$ cat src/rtl/sipo_fifo_wr.sv
// Packs N narrow words (first word in the LSBs) into one wide word, aligned on i_sync; one fifo_we pulse 1 cycle after the last lane.
// No stall path: a completed word that meets fifo_full is dropped, counted in o_drop_cnt and flagged in o_overflow.
module sipo_fifo_wr #(
  parameter int SERIAL_WIDTH   = 64,
  parameter int PARALLEL_WIDTH = 256,
  parameter int ALIGN_ON_SYNC  = 1,
  parameter int DROP_CNT_WIDTH = 16
) (
  input  logic                      clk,
  input  logic                      rst,
  input  logic                      ce,
  input  logic [SERIAL_WIDTH-1:0]   i_serial,
  input  logic                      i_valid,
  input  logic                      i_sync,
  input  logic                      fifo_full,
  output logic                      fifo_we,
  output logic [PARALLEL_WIDTH-1:0] o_parallel,
  output logic                      o_overflow,
  output logic                      o_sync_err,
  output logic [DROP_CNT_WIDTH-1:0] o_drop_cnt
);

  localparam int N      = PARALLEL_WIDTH / SERIAL_WIDTH;
  localparam int LANE_W = $clog2(N);

  typedef enum logic {WAIT_SYNC, FILL} state_t;
  localparam state_t RST_STATE = (ALIGN_ON_SYNC != 0) ? WAIT_SYNC : FILL;

  state_t                    r_state, w_state_nxt;
  logic [LANE_W-1:0]         r_k, w_k_nxt, w_lane;
  logic [PARALLEL_WIDTH-1:0] r_shift, w_shift_nxt;
  logic                      r_we, r_ovf, r_serr;
  logic [PARALLEL_WIDTH-1:0] r_parallel;
  logic [DROP_CNT_WIDTH-1:0] r_drop;
  logic                      w_accept, w_restart, w_last, w_write, w_drop, w_serr_set;

  always_comb begin
    w_state_nxt = r_state;
    w_k_nxt     = r_k;
    w_shift_nxt = r_shift;
    // A sync word always restarts at lane 0 and pre-empts completion of the final lane.
    w_accept    = ce & i_valid & ((r_state == FILL) | i_sync);
    w_restart   = w_accept & i_sync;
    w_last      = w_accept & ~i_sync & (r_k == LANE_W'(N - 1));
    w_write     = w_last & ~fifo_full;
    w_drop      = w_last & fifo_full;
    w_serr_set  = w_restart & (r_state == FILL) & (r_k != '0);
    w_lane      = w_restart ? '0 : r_k;
    if (w_accept) begin
      for (int l = 0; l < N; l++) begin
        if (LANE_W'(l) == w_lane) w_shift_nxt[l*SERIAL_WIDTH +: SERIAL_WIDTH] = i_serial;
      end
      w_state_nxt = FILL;
      if (w_restart)   w_k_nxt = LANE_W'(1);
      else if (w_last) w_k_nxt = '0;
      else             w_k_nxt = r_k + LANE_W'(1);
    end
  end

  always_ff @(posedge clk or negedge rst) begin
    if (!rst) begin
      r_state    <= RST_STATE;
      r_k        <= '0;
      r_shift    <= '0;
      r_we       <= 1'b0;
      r_parallel <= '0;
      r_ovf      <= 1'b0;
      r_serr     <= 1'b0;
      r_drop     <= '0;
    end else begin
      r_state <= w_state_nxt;
      r_k     <= w_k_nxt;
      r_shift <= w_shift_nxt;
      r_we    <= w_write;
      if (w_write) r_parallel <= w_shift_nxt;
      if (w_drop) begin
        r_ovf <= 1'b1;
        if (r_drop != '1) r_drop <= r_drop + DROP_CNT_WIDTH'(1);
      end
      if (w_serr_set) r_serr <= 1'b1;
    end
  end

  assign fifo_we    = r_we;
  assign o_parallel = r_parallel;
  assign o_overflow = r_ovf;
  assign o_sync_err = r_serr;
  assign o_drop_cnt = r_drop;

endmodule

$ cat config.mk
export PLATFORM = ihp-sg13g2
export DESIGN_NAME = sipo_fifo_wr
export DESIGN_NICKNAME = d
export VERILOG_FILES = /design/src/rtl/sipo_fifo_wr.sv
export SDC_FILE = /design/constraint.sdc
export NUM_CORES = 1
export LEC_CHECK = 0
export BUFFER_PORTS_ARGS = -buffer_cell sg13g2_buf_2
export CORE_ASPECT_RATIO = 0.7
export CORE_MARGIN = 20
export CORE_UTILIZATION = 54
export CTS_BUF_LIST = sg13g2_buf_16
export CTS_CLUSTER_DIAMETER = 80
export DETAILED_ROUTE_END_ITERATION = 7
export GPL_TIMING_DRIVEN = 0
export PLACE_DENSITY = 0.87
export SLEW_MARGIN = 20
export SYNTH_ARGS = -nofsm -noshare
export SYNTH_HDL_FRONTEND = slang
export SYNTH_SLANG_ARGS = --single-unit
$ cat constraint.sdc
create_clock -name clk -period 1.6 [get_ports clk]
set_clock_uncertainty 0.1 [all_clocks]
set_input_delay 0.32 -clock clk [delete_from_list [all_inputs] [get_ports clk]]
set_output_delay 0.32 -clock clk [all_outputs]
set_load 0.03 [all_outputs]
$ cat ihp-sg13g2_excerpts/config.mk
# From ihp-sg13g2/config.mk (excerpt)
# The design's config.mk overrides what is set with ?=.
export DONT_USE_CELLS += \
sg13g2_lgcp_1 \
sg13g2_sighold \
sg13g2_slgcp_1 \
sg13g2_dfrbp_2
export MIN_ROUTING_LAYER    ?= Metal2
export MAX_ROUTING_LAYER    ?= Metal5
$ cat ihp-sg13g2_excerpts/tech.lef
# From ihp-sg13g2/lef/sg13g2_tech.lef (excerpt)
LAYER Metal1
  TYPE ROUTING ;
  DIRECTION HORIZONTAL ;
  PITCH 0.42 ;
  WIDTH 0.16 ;
END Metal1
LAYER Metal2
  TYPE ROUTING ;
  DIRECTION VERTICAL ;
  PITCH 0.48 ;
  WIDTH 0.20 ;
END Metal2
LAYER Metal3
  TYPE ROUTING ;
  DIRECTION HORIZONTAL ;
  PITCH 0.42 ;
  WIDTH 0.20 ;
END Metal3
LAYER Metal4
  TYPE ROUTING ;
  DIRECTION VERTICAL ;
  PITCH 0.48 ;
  WIDTH 0.20 ;
END Metal4
LAYER Metal5
  TYPE ROUTING ;
  DIRECTION HORIZONTAL ;
  PITCH 0.42 ;
  WIDTH 0.20 ;
END Metal5
# From ihp-sg13g2/lef/sg13g2_stdcell.lef (excerpt)
SITE CoreSite
  CLASS CORE ;
  SIZE 0.48 BY 3.78 ;
END CoreSite
$ cat ihp-sg13g2_excerpts/setRC.tcl
# From ihp-sg13g2/setRC.tcl (excerpt)
# Resistance in kohm and capacitance in pF, per um of wire. Final timing uses extracted values instead.
set_layer_rc -layer Metal2 -resistance 2.53519E-03 -capacitance 1.69121E-04
set_layer_rc -layer Metal3 -resistance 1.54329E-03 -capacitance 1.82832E-04
set_layer_rc -layer Metal4 -resistance 6.31424E-04 -capacitance 1.66454E-04
set_layer_rc -layer Metal5 -resistance 6.84051E-04 -capacitance 8.57431E-05
set_wire_rc -signal -resistance 2.07259E-03 -capacitance 1.73072E-04
set_wire_rc -clock -resistance 2.48603E-03 -capacitance 1.44812E-04
$ cat ihp-sg13g2_excerpts/cells.lib
/* Parts of the Liberty data used for synthesis and timing (excerpt, values as in the source). It
   holds, for a selection of cell families, the type with the most instances after synthesis of the
   first run. It also covers part of the worst setup path after synthesis of the first run. Some of
   that path's arcs have their delay table, with only the index points near the path's slews and
   loads. Of an arc's conditions, only those that set its delay on the path are kept. The other
   tables are samples, cut to their first index points. Everything else is left out. */
/* ihp-sg13g2/lib/sg13g2_stdcell_typ_1p20V_25C.lib */
library (sg13g2_stdcell_typ_1p20V_25C) {
  delay_model : table_lookup;
  capacitive_load_unit (1,pf);
  leakage_power_unit : "1pW";
  time_unit : "1ns";
  voltage_unit : "1V";
  nom_temperature : 25;
  nom_voltage : 1.2;
  operating_conditions (sg13g2_stdcell_typ_1p20V_25C) {
    process : 1;
    temperature : 25;
    voltage : 1.2;
  }
  power_lut_template (POWER_7x7ds1) {
    variable_1 : input_transition_time;
    variable_2 : total_output_net_capacitance;
  }
  lu_table_template (TIMING_DELAY_7x7ds1) {
    variable_1 : input_net_transition;
    variable_2 : total_output_net_capacitance;
  }
  power_lut_template (passive_POWER_7x1ds1) {
    variable_1 : input_transition_time;
  }
  cell (sg13g2_buf_1) {
    area : 7.2576;
    pin (X) {
      direction : "output";
      function : "A";
      max_capacitance : 0.3;
      timing () {
        related_pin : "A";
        timing_sense : positive_unate;
        timing_type : combinational;
        cell_fall (TIMING_DELAY_7x7ds1) {
          index_1 ("0.0186, 0.0966, 0.174");
          index_2 ("0.001, 0.0234");
          values ( \
            "0.0526983, 0.107891", \
            "0.0854813, 0.142136", \
            "0.105421, 0.163464" \
          );
        }
      }
    }
    pin (A) {
      direction : "input";
      capacitance : 0.00226339;
    }
  }
  cell (sg13g2_buf_8) {
    area : 23.5872;
    pin (X) {
      direction : "output";
      function : "A";
      max_capacitance : 2.4;
      timing () {
        related_pin : "A";
        timing_sense : positive_unate;
        timing_type : combinational;
        cell_rise (TIMING_DELAY_7x7ds1) {
          index_1 ("0.0186, 0.0966, 0.174");
          index_2 ("0.001, 0.1872");
          values ( \
            "0.0558704, 0.128711", \
            "0.0936785, 0.167695", \
            "0.118276, 0.194256" \
          );
        }
      }
    }
    pin (A) {
      direction : "input";
      capacitance : 0.00856578;
    }
  }
  cell (sg13g2_dfrbpq_1) {
    area : 48.9888;
    cell_leakage_power : 510.516;
    pin (Q) {
      direction : "output";
      function : "IQ";
      max_capacitance : 0.3;
    }
    pin (CLK) {
      direction : "input";
      capacitance : 0.00276968;
      internal_power () {
        rise_power (passive_POWER_7x1ds1) {
          index_1 ("0.0186, 0.0966, 0.174");
          values ( \
            "0.0110468, 0.0106605, 0.0106869" \
          );
        }
      }
    }
    pin (D) {
      direction : "input";
      capacitance : 0.00141962;
    }
    pin (RESET_B) {
      direction : "input";
      capacitance : 0.00508666;
    }
    ff (IQ,IQN) {
      clear : "RESET_B'";
      clocked_on : "CLK";
      next_state : "D";
    }
  }
  cell (sg13g2_mux2_1) {
    area : 18.144;
    cell_leakage_power : 246.339;
    pin (X) {
      direction : "output";
      function : "(!S*A0)+(S*A1)";
      max_capacitance : 0.3;
      timing () {
        related_pin : "A1";
        timing_sense : positive_unate;
        timing_type : combinational;
        cell_fall (TIMING_DELAY_7x7ds1) {
          index_1 ("0.0186, 0.0966");
          index_2 ("0.001, 0.0234, 0.039");
          values ( \
            "0.0969935, 0.171768, 0.209285", \
            "0.128675, 0.204437, 0.242149" \
          );
        }
      }
      timing () {
        related_pin : "S";
        timing_sense : negative_unate;
        timing_type : combinational;
        when : "(A0 * !A1)";
        cell_fall (TIMING_DELAY_7x7ds1) {
          index_1 ("0.0186, 0.0966");
          index_2 ("0.001, 0.0234");
          values ( \
            "0.138607, 0.204684", \
            "0.171992, 0.237997" \
          );
        }
      }
      internal_power () {
        related_pin : "S";
        rise_power (POWER_7x7ds1) {
          index_1 ("0.0186, 0.0966, 0.174");
          index_2 ("0.001, 0.0234, 0.039");
          values ( \
            "0.00907677, 0.00945737, 0.00948487", \
            "0.00898543, 0.00934673, 0.00940513", \
            "0.00895423, 0.00924473, 0.00930633" \
          );
        }
      }
    }
    pin (A0) {
      direction : "input";
      capacitance : 0.00278055;
    }
    pin (A1) {
      direction : "input";
      capacitance : 0.00288461;
    }
    pin (S) {
      direction : "input";
      capacitance : 0.00505031;
    }
  }
  cell (sg13g2_nand2_1) {
    area : 7.2576;
    cell_leakage_power : 81.2456;
    pin (Y) {
      direction : "output";
      function : "!(A*B)";
      max_capacitance : 0.3;
      timing () {
        related_pin : "B";
        timing_sense : negative_unate;
        timing_type : combinational;
        cell_fall (TIMING_DELAY_7x7ds1) {
          index_1 ("0.0186, 0.0966, 0.174");
          index_2 ("0.001, 0.0234, 0.039");
          values ( \
            "0.0350609, 0.128175, 0.191859", \
            "0.0596944, 0.16506, 0.229528", \
            "0.0739712, 0.196359, 0.264002" \
          );
        }
      }
    }
    pin (A) {
      direction : "input";
      capacitance : 0.00288593;
    }
    pin (B) {
      direction : "input";
      capacitance : 0.00297812;
    }
  }
  cell (sg13g2_nor3_2) {
    area : 16.3296;
    pin (Y) {
      direction : "output";
      function : "!(A+B+C)";
      max_capacitance : 0.6;
      timing () {
        related_pin : "B";
        timing_sense : negative_unate;
        timing_type : combinational;
        cell_rise (TIMING_DELAY_7x7ds1) {
          index_1 ("0.0186, 0.0966");
          index_2 ("0.001, 0.0468");
          values ( \
            "0.0646975, 0.269395", \
            "0.0892436, 0.298488" \
          );
        }
      }
    }
    pin (A) {
      direction : "input";
      capacitance : 0.00575969;
    }
    pin (B) {
      direction : "input";
      capacitance : 0.0057518;
    }
    pin (C) {
      direction : "input";
      capacitance : 0.00557185;
    }
  }
  cell (sg13g2_o21ai_1) {
    area : 9.072;
    cell_leakage_power : 126.64;
    pin (Y) {
      direction : "output";
      function : "!((A1+A2)*B1)";
      max_capacitance : 0.3;
    }
    pin (A1) {
      direction : "input";
      capacitance : 0.00337155;
    }
    pin (A2) {
      direction : "input";
      capacitance : 0.0033406;
    }
    pin (B1) {
      direction : "input";
      capacitance : 0.00320963;
    }
  }
}
# Word level (Yosys, flattened, before mapping)
# Cells that the tools add are included.
totals:
  latch_bits: 0
  ff_bits: 534
  memories: 0
  input_bits: 70
  ram_bits: 0
  wordCells: 38
  mem_bits_ro: 0
  out_inout_bits: 275
op_classes:
  order_cmp: 0
  n_reduce_logical: 3
  addsub: 2
  n_eq_ne: 5
  mul: 0
  shift: 0
  n_mux: 8
  bitwise_logic: 12
  div: 0
op_table:
  columns: ["op", "n"]
  rows:
  - ["256-bit 2-to-1 mux", 1]
  - ["64-bit 2-to-1 mux", 4]
  - ["16-bit by 1-bit adder with 16-bit output, second input constant", 1]
  - ["16-bit inequality test, second input constant", 1]
  - ["1-bit bitwise AND", 9]
  - ["2-bit 2-to-1 mux", 3]
  - ["2-bit equality test, first input constant", 2]
  - ["2-bit by 1-bit adder with 2-bit output, second input constant", 1]
  - ["1-bit by 2-bit equality test with 1-bit output, first input constant", 1]
  - ["2-bit equality test, second input constant", 1]
  - ["2-bit logical NOT", 1]
  - ["1-bit NOT", 2]
  - ["2-bit AND reduction", 1]
  - ["2-bit nonzero test", 1]
  - ["1-bit bitwise OR", 1]

# Logic depth before layout (Yosys ltp)
# Gate-level depths: netlist of the first run.
depth:
  word_depth: 7
  ltp_mapped: 8
  mapped_depth_nobuf: 4

# Worst setup path before layout of the first run
# No wires, ideal clock.
synth_timing:
  kind: "input to register"
  start: "in i_valid"
  end: "reg r_parallel[132], in the netlist o_parallel[132]"
  arrival_ps: 1045
  path_stages: 7
  path_buffers: 3
  setup_time_ps: 122
  required_ps: 1378
  slack_ps: 333
  cell_sequence: "nand2_1 buf_1 nor3_2 buf_8 buf_8 mux2_1 mux2_1"
synth_via:
  elab_chain_len: 7
  elab_cells_between_ends: 10
  classes_between: "eq/ne (1); mux (3); bitwise (6)"
synth_rtl:
  columns: ["item", "line_no", "rtl"]
  rows:
  - ["start, declared", "13", "input logic i_valid,"]
  - ["1-bit bitwise AND * (2 in series)", "42", "w_accept = ce & i_valid & ((r_state == FILL) | i_sync);"]
  - ["1-bit bitwise AND", "43", "w_restart = w_accept & i_sync;"]
  - ["2-bit 2-to-1 mux", "48", "w_lane = w_restart ? '0 : r_k;"]
  - ["2-bit equality test", "51", "if (LANE_W'(l) == w_lane) w_shift_nxt[l*SERIAL_WIDTH +: SERIAL_WIDTH] = i_serial;"]
  - ["64-bit 2-to-1 mux", "51", null]
  - ["256-bit 2-to-1 mux *", "49", "if (w_accept) begin"]
  - ["via w_shift_nxt[132]", "31", "logic [PARALLEL_WIDTH-1:0] r_shift, w_shift_nxt;"]
  - ["end signal, assigned", "75", "if (w_write) r_parallel <= w_shift_nxt;"]
  - ["end, declared", "33", "logic [PARALLEL_WIDTH-1:0] r_parallel;"]
# The timed path passes the listed nets; every way through them passes the cells marked *.
# A chain may end at the register's enable or synchronous reset.

# Worst setup path after layout of the first run
layout_timing:
  start: "reg r_state"
  end: "reg r_parallel[187], in the netlist o_parallel[187]"
layout_via:
  elab_cells_between_ends: 10
  classes_between: "eq/ne (1); mux (3); bitwise (6)"
layout_rtl:
  columns: ["item", "line_no", "rtl"]
  rows:
  - ["start, declared", "29", "state_t r_state, w_state_nxt;"]
  - ["start signal, assigned", "71", "r_state <= w_state_nxt;"]
  - ["1-bit bitwise OR", "42", null]
  - ["1-bit bitwise AND", "42", null]
  - ["1-bit bitwise AND (2 in series)", "44", "w_last = w_accept & ~i_sync & (r_k == LANE_W'(N - 1));"]
  - ["1-bit bitwise AND", "45", "w_write = w_last & ~fifo_full;"]
  - ["via w_write", "35", "logic w_accept, w_restart, w_last, w_write, w_drop, w_serr_set;"]
# The timed path passes the listed nets, and every way through them passes these cells.

# Cells and area after synthesis of the first run, for the excerpt's cell types
synth_cell_usage:
  columns: ["lib_cell", "n", "area_um2"]
  rows:
  - ["dfrbpq_1", 470, 23024.7]
  - ["mux2_1", 393, 7130.6]
  - ["o21ai_1", 136, 1233.8]
  - ["nand2_1", 74, 537.1]
  - ["buf_1", 16, 116.1]
  - ["buf_8", 15, 353.8]
  - ["nor3_2", 2, 32.7]
  - ["types not in the excerpt (19)", 116, 1213.7]
  - ["total", 1222, 33642.5]

# Worst setup path after synthesis of the first run, arc by arc
# No wires, ideal clock.
synth_launch:
  kind: "input to register"
  port_arrival_ns: 0.3200
synth_arcs:
  columns: ["lib_cell", "arc", "edges", "input_transition_ns", "load_pF", "cell_delay_ns"]
  rows:
  - ["nand2_1", "B->Y", "rise->fall", 0.0000, 0.0022, 0.0342]
  - ["buf_1", "A->X", "fall->fall", 0.0228, 0.0181, 0.0967]
  - ["nor3_2", "B->Y", "fall->rise", 0.0644, 0.0087, 0.1140]
  - ["buf_8", "A->X", "rise->rise", 0.1035, 0.0726, 0.1244]
  - ["buf_8", "A->X", "rise->rise", 0.0519, 0.0510, 0.0917]
  - ["mux2_1", "S->X", "rise->fall", 0.0398, 0.0043, 0.1573]
  - ["mux2_1", "A1->X", "fall->fall", 0.0386, 0.0014, 0.1066]
synth_capture:
  arrival_ns: 1.0448
  required_ns: 1.3776
  slack_ns: 0.3328

==> key figures, run 1 <==
Run status
  – Status: finished, violations left
  – Failing checks: fanout limit

GRT
  – Largest net degree at the start of global routing: 17
  – First-pass GRT wire length: around 110000 um
  – Vias in the first global route: 13.00k
  – Total GRT Usage: 0.1143
  – Grt ovf: 0
  – Antenna violations before repair: 0

Power
  – Peak supply drop: 24.03 mV
  – Power consumption: roughly 42 mW
  – Power per cell area: roughly 1000 nW/um^2
  – Leakage: between 1500 and 2000 nW

Setup path
  – Data arrival time of the critical path: roughly 1.6 ns
  – Crit-path max cell delay: 0.27 ns
  – FF-to-FF End: o_parallel[187]$_DFFE_PN0P_
  – Setup crit end: o_parallel[187]$_DFFE_PN0P_
  – Critical path depth: 8
  – Maximum fanout along the worst path: 8
  – Top cell by count, worst path: nand3b_1
  – R2r setup slk: between 0.04 and 0.05 ns
  – Bufs and invs on worst path: 5
  – Family with the most delay on the worst path: buffers and inverters
  – CP required: 1.69 ns
  – Crit path from: r_state$_DFFE_PN0P_
  – Worst-path cell chain: buf_8 > nand3b_1 > nand3b_1 > buf_4 > inv_2 > buf_2 > buf_1 > mux2_1
  – Path type of the worst setup path: reg -> reg
  – Slowest-stage cell, CP: buf_1
  – Cell count of the worst reg-to-reg path: 8
  – R2R Path Start: r_state$_DFFE_PN0P_
  – Startpoint Class: flop
  – CP endpoint kind: flop

Die
  – Die height: 248.8 um
  – Horiz. Die Dim: 338.3 um
  – Die ar.: around 84000 um^2
  – Core box area: around 61000 um^2
  – Initial Utilization: 0.5529
  – Tap cells: 0
  – I/O Pins: between 300 and 400
  – Row count: 54

Synth
  – Yosys top cell area share: 0.6844
  – Synth Register Bits: 470
  – Cells after synthesis: between 1k and 1.5k
  – Register area share after synthesis: 0.6844
  – Syn_area_per_cell: roughly 28 um^2
  – Distinct cells, synth: 26
  – Synth Cell Area: 33640 um^2
  – Most area-hungry cell type in the Yosys netlist: dfrbpq_1
  – YS warnings: 1
  – Synth Net Count: ~1.3k
  – Top cells by area, synth: dfrbpq_1 68%, mux2_1 21%, o21ai_1 3.7%

CTS
  – TritonCTS Buffers: between 70 and 80
  – Post-CTS Hold Fix Bufs: 0
  – # clock sinks: 470
  – Clk buf depth: 3
  – Clock insertion delay at the later pin of the skew report: between 0.3 and 0.4 ns
  – CTS tree: built
  – Clock slew at reported path FFs: ~0.020 ns
  – Clk root buf: buf_16
  – Number of H-tree levels: 4

Cells and area
  – Nets: ~1.9k
  – Layout area overhead: 25.19%
  – Share of cells above drive strength 1: 0.3083
  – Most common cell after layout, fill and taps aside: dfrbpq_1
  – Ant diodes: 0
  – Fill cell count: roughly 2.4k
  – Commonest non-fill, non-tap cells in the layout: 470 x dfrbpq_1, 396 x buf_2, 393 x mux2_1

Placed design
  – Routability cong.: 0.5544
  – Post-DP HPWL: between 50000 and 60000 um
  – I/O Buffers: between 300 and 400

Detailed routing
  – Final ANT Viol Nets: 0
  – TritonRoute pass-1 iters: 5
  – WL final: about 76000 um
  – Average wire per standard cell: between 40 and 50 um
  – Vias/cell: between 6 and 7
  – Vias post-DR: ~12k
  – Drt initial violations: ~700
  – DR DRC count: 0

Hold path
  – Worst hold-check path type: in -> reg

Timing
  – Worst-Margin Slew: roughly 0.3 ns
  – Final worst path period need: about 1.6 ns
  – Final Max Tran Viols: 0
  – Setup TNS Final: 0 ns
  – Final Cycle Share: 0.9694
  – Rel. slew slack: 0.8806
  – Final setup viols: 0
  – Fmax: ~0.64 GHz
  – Hold Fails Final Rpt: 0
  – Max-fanout violation count: 1

Flow run
  – Max_cap viols: 0
cells in the mapped netlist, drive strengths merged:
| cell | n |
|---|---|
| dfrbpq | 470 |
| mux2 | 393 |
| o21ai | 136 |
| buf | 81 |
| nand2 | 74 |
| inv | 11 |
| nand3 | 9 |
| a21oi | 8 |
| and2 | 7 |
| nand4 | 7 |
| nor2 | 5 |
| nor3 | 5 |
| and3 | 4 |
| a22oi | 3 |
| and4 | 2 |
| nand2b | 2 |
| nand3b | 2 |
| nor4 | 1 |
| or2 | 1 |
| xnor2 | 1 |
routing by layer:
| metal | wire, um | track usage | vias up |
|---|---|---|---|
| Metal1 | - | - | 5878 |
| Metal2 | 40250 | 0.2785 | 5874 |
| Metal3 | 33990 | 0.1860 | 204 |
| Metal4 | 1659 | 0.001462 | 0 |
| Metal5 | 0 | 0 | - |
how the worst min path moves through the flow:
stage	start	depth (start not counted)	slack [ns]	endpoint
after floorplan	r_shift[0]$_DFF_PN0_	2	0.19	o_parallel[0]$_DFFE_PN0P_
final	i_sync	2	0.11	r_k[1]$_DFFE_PN0P_
after global placement	o_parallel[8]$_DFFE_PN0P_	2	0.17	o_parallel[8]$_DFFE_PN0P_
after global routing	i_sync	2	0.07	r_k[1]$_DFFE_PN0P_
after CTS	i_sync	2	0.06	r_k[1]$_DFFE_PN0P_
after detailed placement	o_parallel[11]$_DFFE_PN0P_	2	0.18	o_parallel[11]$_DFFE_PN0P_
timing repair:
| item | 4_1_cts | 5_1_grt |
|---|---|---|
| resized for setup | 72 | 47 |
| setup buffers | 2 | 4 |
| endpoints found under the setup margin | 420 | 226 |
| pin swaps | 1 | 3 |
state kept, by name (all words and copies together) (netlist names):
name / count
r_k: 2
o_overflow: 1
r_shift: 192
o_parallel: 256
r_state: 1
o_drop_cnt: 16
fifo_we: 1
o_sync_err: 1
layout make-up:
cell class                 instances  area, um^2  area share
clock inverter                     2       10.89   0.0002585
buffer                            80        1096     0.02602
timing repair buffer             506        4756      0.1129
multi-input combinational        660        9493      0.2254
inverter                          11       61.69    0.001465
sequential                       470       23020      0.5467
clock buffer                      81        3674     0.08724
through the flow:
stage | hold WS [ns] | cells | cell area (um^2) | setup slack, ns | utilization
6_report | 0.1072 | 1810 | 42120 | 0.04889 | 0.6922
5_1_grt | 0.06920 | 1810 | 42120 | -0.01117 | 0.6922
4_1_cts | 0.05537 | 1806 | 41820 | 0.004428 | 0.6873
3_5_place_dp | 0.1763 | 1722 | 37900 | -0.8362 | 0.6228
3_3_place_gp | 0.1718 | 1566 | 36760 | -4.542 | 0.6042
2_1_floorplan | 0.1873 | 1222 | 33640 | 0.3328 | -
logic make-up (layout without fill, tap and decap cells):
family | Yosys count | in the layout | share of synthesized area
buffers and inverters | 92 | 680 | 0.03376
muxes | 393 | 393 | 0.2120
and+or+nand+nor | 119 | 119 | 0.02966
AOI/OAI and AO/OA | 147 | 147 | 0.03980
xor gates and xnor gates | 1 | 1 | 0.0004315
DFF | 470 | 470 | 0.6844
report_power, final:
part / internal, mW / switching (mW)
combinational: 3.38 / 4.75
sequential: 21.7 / 1.45
clock: 7.35 / 3.56
No activity file was read; power rests on OpenSTA's default activity.
==> inputs of run 2 (changes only) <==
--- a/config.mk
+++ b/config.mk
@@ -12,7 +12,7 @@
 export CTS_BUF_LIST = sg13g2_buf_16
 export CTS_CLUSTER_DIAMETER = 80
 export DETAILED_ROUTE_END_ITERATION = 7
-export GPL_TIMING_DRIVEN = 0
+export GPL_TIMING_DRIVEN = 1
 export PLACE_DENSITY = 0.87
 export SLEW_MARGIN = 20
 export SYNTH_ARGS = -nofsm -noshare
==> run 2 against run 1 <==
The flow still finishes with violations (fanout limit). Hold slack better by 0.025 ns. Cell count down 0.17%. Count of clock-buffer cells in the layout unchanged. Die area did not move. Via count fell by 1.6%. Power is 0.36% lower. Combinational power is 3.0% lower. Highest routed layer is now Metal5. Non-clock buffer count down 2. Global-route usage shrank 0.80 points. Wire length shrank 8.1%. Clock power about the same. Critical endpoint is now o_parallel[80]$_DFFE_PN0P_. Sequential cell count did not move.
==> key figures, run 2 (synthesis results as in run 1) <==
Setup path
  – R2r setup slk: 0.16 ns (was 0.05 ns)
  – CP endpoint kind: flop (unchanged)
  – Startpoint Class: flop (unchanged)
  – Data arrival time of the critical path: 1.53 ns (was 1.64 ns)
  – R2R Path Start: r_k[0]$_DFFE_PN0P_ (was r_state$_DFFE_PN0P_)
  – Path type of the worst setup path: reg -> reg (unchanged)
  – FF-to-FF End: o_parallel[80]$_DFFE_PN0P_ (was o_parallel[187]$_DFFE_PN0P_)
  – Cell count of the worst reg-to-reg path: 6 (was 8)
  – Maximum fanout along the worst path: 8 (unchanged)
  – CP required: 1.69 ns (about the same)

Timing
  – Hold Fails Final Rpt: 0 (unchanged)
  – Max-fanout violation count: 1 (unchanged)
  – Final Max Tran Viols: 0 (unchanged)
  – Final setup viols: 0 (unchanged)
  – Unrepaired setup endpoints after global routing: no
  – Rel. slew slack: 0.8943 (was 0.8806)
  – Worst-Margin Slew: 0.2650 ns (was 0.2993 ns)
  – Fmax: 0.6960 GHz (was 0.6447 GHz)
  – Final worst path period need: 1.437 ns (was 1.551 ns)
  – Final Cycle Share: 0.8980 (was 0.9694)

Power
  – Internal: 32.42 mW (was 32.44 mW)
  – Psw: 9.628 mW (was 9.755 mW)
  – Sw Share: 0.2290 (was 0.2312)
  – Clk network pwr share: 0.258 (about the same)
  – Power per cell area: 1000 nW/um^2 (was 1002 nW/um^2)
  – Peak supply drop: 21.90 mV (was 24.03 mV)
  – Leakage: 1593 nW (was 1584 nW)
  – Power consumption: 42.05 mW (was 42.20 mW)
  – Comb pwr share: 0.187 (was 0.193)
  – Seq pwr share: 0.554 (was 0.549)

CTS
  – CTS tree: built (unchanged)
  – Clk root buf: buf_16 (unchanged)
  – Post-CTS Hold Fix Bufs: 0 (unchanged)
  – # clock sinks: 470 (unchanged)
  – TritonCTS Buffers: 76 (unchanged)
  – Postcts setup bufs: 0 (was 2)
  – Clk buf depth: 3 (unchanged)
  – Clock slew at reported path FFs: 0.02 ns (about the same)
  – Number of H-tree levels: 4 (unchanged)
  – Clock insertion delay at the later pin of the skew report: 0.31 ns (about the same)
  – CTS resizes: 0 (was 72)

Detailed routing
  – Final ANT Viol Nets: 0 (unchanged)
  – Drt initial violations: 492 (was 708)
  – Vias post-DR: 11.76k (was 11.96k)
  – TritonRoute pass-1 iters: 6 (was 5)
  – DR DRC count: 0 (unchanged)
  – Vias/cell: 6.510 (was 6.606)
  – Average wire per standard cell: 38.62 um (was 41.94 um)
  – WL final: 69790 um (was 75900 um)

Placed design
  – Post-DP HPWL: 53280 um (was 56790 um)
  – Routability cong.: 0.5588 (was 0.5544)
  – I/O Buffers: 344 (unchanged)
  – DP Cell Count: 1725 (was 1722)

Cells and area
  – Max reg flops: 256 (unchanged)
  – Share of cells above drive strength 1: 0.3005 (was 0.3083)
  – FF+latch area: 23020 um^2 (unchanged)
  – Commonest non-fill, non-tap cells in the layout: 470 x dfrbpq_1, 396 x buf_2, 393 x mux2_1 (unchanged)
  – Most common cell after layout, fill and taps aside: dfrbpq_1 (unchanged)
  – Nets: 1873 (was 1875)
  – Layout area overhead: 24.99% (was 25.19%)
  – Area of the multi-input gates: 9482 um^2 (was 9493 um^2)
  – Fill cell count: 2368 (was 2367)
  – Fin cells: 1807 (was 1810)
  – Ant diodes: 0 (unchanged)

Hold path
  – HP Start: i_serial[56] (was i_sync)
  – Worst Hold Endpoint: r_shift[120]$_DFF_PN0_ (was r_k[1]$_DFFE_PN0P_)
  – Hold Path Stages: 2 (unchanged)
  – Worst hold-check path type: in -> reg (unchanged)

Run status
  – Status: finished, violations left (unchanged)
  – Failing checks: fanout limit (unchanged)

Die
  – Tap cells: 0 (unchanged)
  – Row count: 54 (unchanged)
  – Die ar.: 84190 um^2 (unchanged)
  – I/O Pins: 345 (unchanged)
  – Die height: 248.8 um (unchanged)
  – Horiz. Die Dim: 338.3 um (unchanged)
  – Core box area: 60840 um^2 (unchanged)
  – Initial Utilization: 0.5529 (unchanged)

GRT
  – Total GRT Usage: 0.1063 (was 0.1143)
  – First-pass GRT wire length: 103600 um (was 109300 um)
  – Antenna violations before repair: 0 (unchanged)
  – Largest net degree at the start of global routing: 17 (unchanged)
  – Grt ovf: 0 (unchanged)
  – Vias in the first global route: 12.85k (was 13.00k)

Flow run
  – Max_cap viols: 0 (unchanged)
[run 2: how the worst max path moves through the flow]
stage / startpoint / end
6_report: r_k[0]$_DFFE_PN0P_ / o_parallel[80]$_DFFE_PN0P_
5_1_grt: r_k[0]$_DFFE_PN0P_ / o_parallel[40]$_DFFE_PN0P_
4_1_cts: r_k[0]$_DFFE_PN0P_ / o_parallel[36]$_DFFE_PN0P_
3_5_place_dp: i_sync / o_parallel[36]$_DFFE_PN0P_
3_3_place_gp: i_sync / o_parallel[83]$_DFFE_PN0P_
2_1_floorplan: i_valid / o_parallel[132]$_DFFE_PN0P_
[run 2: through the flow]
stage                 TNS [ns]  area [um^2]    util  setup WS, ns  hold WS (ns)
floorplan                    0        33640       -        0.3328        0.1873
global placement             0        38350  0.6303       0.05690        0.1719
detailed placement  -0.0001423        38370  0.6306    -0.0001423        0.1763
CTS                          0        42050  0.6911        0.1592       0.08630
global route                 0        42050  0.6911       0.06757       0.09185
finish                       0        42050  0.6911        0.1632        0.1321
[run 2: critical path, cell delays in order, from the launching register on]
cell and delay [ns]:
dfrbpq_1 0.25, and3_1 0.18, nand3b_1 0.12, buf_8 0.13, buf_1 0.13, buf_1 0.22
mux2_1 0.19
[run 2: routing by layer]
layer | share of wire | vias up | global-route usage | routed length [um]
Metal1 | - | 5880 | - | -
Metal2 | 0.53 | 5736 | 0.2575 | 37200
Metal3 | 0.45 | 146 | 0.1748 | 31720
Metal4 | 0.012 | 2 | 0.0007563 | 864
Metal5 | 0.000043 | - | 0 | 3
[run 2: area by class of cell]
cell class	count	area share
multi-input cells	660	0.2255
flip-flops and latches	470	0.5476
clock inverters	1	0.0001726
clock buffers	81	0.08738
inverters	11	0.001467
repair buffers	584	0.1379
[run 2: power by group through the flow]
stage	clock network [mW]	logic (mW)	registers, mW
finish	10.9	7.88	23.3
global route	11.3	8.38	23.6
CTS	10.9	7.96	23.3
detailed placement	0	7.90	23.4
global placement	0	7.65	23.2
floorplan	0	2.56	25.1
==> inputs of run 3 (changes only) <==
--- a/config.mk
+++ b/config.mk
@@ -6,14 +6,15 @@
 export NUM_CORES = 1
 export LEC_CHECK = 0
 export BUFFER_PORTS_ARGS = -buffer_cell sg13g2_buf_2
+export CAP_MARGIN = 20
 export CORE_ASPECT_RATIO = 0.7
-export CORE_MARGIN = 20
-export CORE_UTILIZATION = 54
+export CORE_MARGIN = 30
+export CORE_UTILIZATION = 58
 export CTS_BUF_LIST = sg13g2_buf_16
 export CTS_CLUSTER_DIAMETER = 80
 export DETAILED_ROUTE_END_ITERATION = 7
 export GPL_TIMING_DRIVEN = 1
-export PLACE_DENSITY = 0.87
+export PLACE_DENSITY = 0.92
 export SLEW_MARGIN = 20
 export SYNTH_ARGS = -nofsm -noshare
 export SYNTH_HDL_FRONTEND = slang
==> constraint.sdc (replaced) <==
create_clock -name clk -period 1.8 [get_ports clk]
set_clock_uncertainty 0.1 [all_clocks]
set_input_delay 0.36 -clock clk [delete_from_list [all_inputs] [get_ports clk]]
set_output_delay 0.36 -clock clk [all_outputs]
set_load 0.03 [all_outputs]
==> run 3 against run 2 <==
The run still ends with fanout limit unresolved. Highest routed layer unchanged. Global-route usage fell by 0.11 points. Hold slack better by 0.0014 ns. Design area decreased by 1.7%. Maximum frequency fell by 12%. Sequential cell count unchanged.
==> key figures, run 3 (synthesis results as in run 1) <==
Detailed routing
  – Drt initial violations: 656 (was 492)
  – Average wire per standard cell: 42.08 um (was 38.62 um)
  – WL final: 75320 um (was 69790 um)
  – Final ANT Viol Nets: 0 (unchanged)
  – DR DRC count: 0 (unchanged)
  – Vias/cell: 6.740 (was 6.510)
  – TritonRoute pass-1 iters: 4 (was 6)
  – Vias post-DR: 12.07k (was 11.76k)

GRT
  – Vias in the first global route: 12.87k (was 12.85k)
  – Largest net degree at the start of global routing: 17 (unchanged)
  – Antenna violations before repair: 0 (unchanged)
  – Grt ovf: 0 (unchanged)
  – Total GRT Usage: 0.1053 (was 0.1063)
  – First-pass GRT wire length: 109900 um (was 103600 um)

Timing
  – Worst-Margin Slew: 0.3117 ns (was 0.2650 ns)
  – Final Max Tran Viols: 0 (unchanged)
  – Max-fanout violation count: 1 (unchanged)
  – Rel. slew slack: 0.8757 (was 0.8943)
  – Final worst path period need: 1.640 ns (was 1.437 ns)
  – Final Cycle Share: 0.9109 (was 0.8980)
  – Fmax: 0.6099 GHz (was 0.6960 GHz)
  – Unrepaired setup endpoints after global routing: no (unchanged)
  – Setup TNS Final: 0 ns (unchanged)
  – Final setup viols: 0 (unchanged)
  – Hold Fails Final Rpt: 0 (unchanged)
  – Final worst slack: 0.1604 ns (was 0.1632 ns)

Cells and area
  – Ant diodes: 0 (unchanged)
  – Nets: 1856 (was 1873)
  – Most common cell after layout, fill and taps aside: dfrbpq_1 (unchanged)
  – Fin util: 0.7174 (was 0.6911)
  – FF+latch area: 23020 um^2 (unchanged)
  – Fill cell count: 2039 (was 2368)
  – Area of the multi-input gates: 9482 um^2 (unchanged)
  – Commonest non-fill, non-tap cells in the layout: 470 x dfrbpq_1, 393 x mux2_1, 386 x buf_2 (was 470 x dfrbpq_1, 396 x buf_2, 393 x mux2_1)
  – Max reg flops: 256 (unchanged)
  – Share of cells above drive strength 1: 0.2782 (was 0.3005)
  – Fin cells: 1790 (was 1807)
  – Layout area overhead: 22.83% (was 24.99%)

Setup path
  – Maximum fanout along the worst path: 8 (unchanged)
  – Data arrival time of the critical path: 1.72 ns (was 1.53 ns)
  – Cell count of the worst reg-to-reg path: 6 (unchanged)
  – R2R Path Start: r_k[1]$_DFFE_PN0P_ (was r_k[0]$_DFFE_PN0P_)
  – FF-to-FF End: o_parallel[95]$_DFFE_PN0P_ (was o_parallel[80]$_DFFE_PN0P_)
  – CP required: 1.88 ns (was 1.69 ns)
  – Startpoint Class: flop (unchanged)
  – CP endpoint kind: flop (unchanged)
  – R2r setup slk: 0.16 ns (about the same)
  – Path type of the worst setup path: reg -> reg (unchanged)

Placed design
  – Pre-CTS setup slack: 0.03397 ns (was -0.0001423 ns)
  – DP Cell Count: 1708 (was 1725)
  – Post-DP HPWL: 56760 um (was 53280 um)
  – I/O Buffers: 344 (unchanged)
  – Routability cong.: 0.6047 (was 0.5588)

CTS
  – CTS resizes: 0 (unchanged)
  – Clk root buf: buf_16 (unchanged)
  – Clock insertion delay at the later pin of the skew report: 0.31 ns (about the same)
  – # clock sinks: 470 (unchanged)
  – Postcts setup bufs: 0 (unchanged)
  – Clock slew at reported path FFs: 0.03 ns (was 0.02 ns)
  – Clk buf depth: 3 (unchanged)
  – Number of H-tree levels: 4 (unchanged)
  – TritonCTS Buffers: 76 (unchanged)
  – CTS tree: built (unchanged)
  – Post-CTS Hold Fix Bufs: 0 (unchanged)

Run status
  – Status: finished, violations left (unchanged)
  – Failing checks: fanout limit (unchanged)

Power
  – Power consumption: 37.57 mW (was 42.05 mW)
  – Peak supply drop: 11.86 mV (was 21.90 mV)
  – Power per cell area: 909.0 nW/um^2 (was 1000 nW/um^2)
  – Leakage: 1432 nW (was 1593 nW)

Die
  – Core box area: 57600 um^2 (was 60840 um^2)
  – Tap cells: 0 (unchanged)
  – I/O Pins: 345 (unchanged)
  – Horiz. Die Dim: 347.9 um (was 338.3 um)
  – Initial Utilization: 0.5841 (was 0.5529)
  – Die height: 261.5 um (was 248.8 um)
  – Die ar.: 90970 um^2 (was 84190 um^2)
  – Row count: 53 (was 54)

Hold path
  – Worst Hold Endpoint: r_k[1]$_DFFE_PN0P_ (was r_shift[120]$_DFF_PN0_)
  – Hold Path Stages: 2 (unchanged)
  – Worst hold-check path type: in -> reg (unchanged)
  – HP Start: i_sync (was i_serial[56])

Flow run
  – Max_cap viols: 0 (unchanged)
-- run 3: changes by cell type in the layout (fill, tap and decap cells not counted) --
cell | before | now
buf_8 | 33 | 7
buf_4 | 26 | 20
buf_16 | 84 | 81
buf_2 | 396 | 386
buf_1 | 126 | 154
-- run 3: layout make-up --
cell class,instances,share of cell area
flip-flops and latches,470,0.5572
clock buffers,81,0.08891
multi-input cells,660,0.2295
repair buffers,567,0.1228
clock inverters,1,0.0001756
inverters,11,0.001493
-- run 3: how the worst max path moves through the flow --
stage | from | to | slack [ns] | depth (start not counted)
global route | r_k[1]$_DFFE_PN0P_ | o_parallel[95]$_DFFE_PN0P_ | 0.05 | 6
global placement | i_sync | o_parallel[97]$_DFFE_PN0P_ | 0.13 | 7
detailed placement | i_sync | o_parallel[101]$_DFFE_PN0P_ | 0.03 | 7
CTS | r_k[1]$_DFFE_PN0P_ | o_parallel[95]$_DFFE_PN0P_ | 0.16 | 6
finish | r_k[1]$_DFFE_PN0P_ | o_parallel[95]$_DFFE_PN0P_ | 0.16 | 6
floorplan | i_valid | o_parallel[132]$_DFFE_PN0P_ | 0.49 | 7
-- run 3: report_power, final --
part           switching [mW]  internal (mW)
clock network            3.16           6.53
registers                1.44           19.3
logic                    4.23           2.90
total                    8.82           28.7
-- run 3: routing by layer --
metal	vias to the layer above	routed length [um]	track usage
Metal3	262	33800	0.1704
Metal1	5832	-	-
Metal5	-	3	0
Metal4	2	1815	0.002552
Metal2	5969	39690	0.2569
-- run 3: through the flow --
| stage | area [um^2] | hold WS (ns) |
|---|---|---|
| 2_1_floorplan | 33640 | 0.1873 |
| 3_3_place_gp | 37620 | 0.1714 |
| 3_5_place_dp | 37640 | 0.1767 |
| 4_1_cts | 41320 | 0.08844 |
| 5_1_grt | 41320 | 0.1007 |
| 6_report | 41320 | 0.1334 |
-- run 3: critical path, stage by stage (launching register included) --
cell and delay (ns):
dfrbpq_1 0.26, nand3b_1 0.20, nand3b_1 0.23, buf_4 0.17
buf_4 0.13, buf_1 0.22, mux2_1 0.21
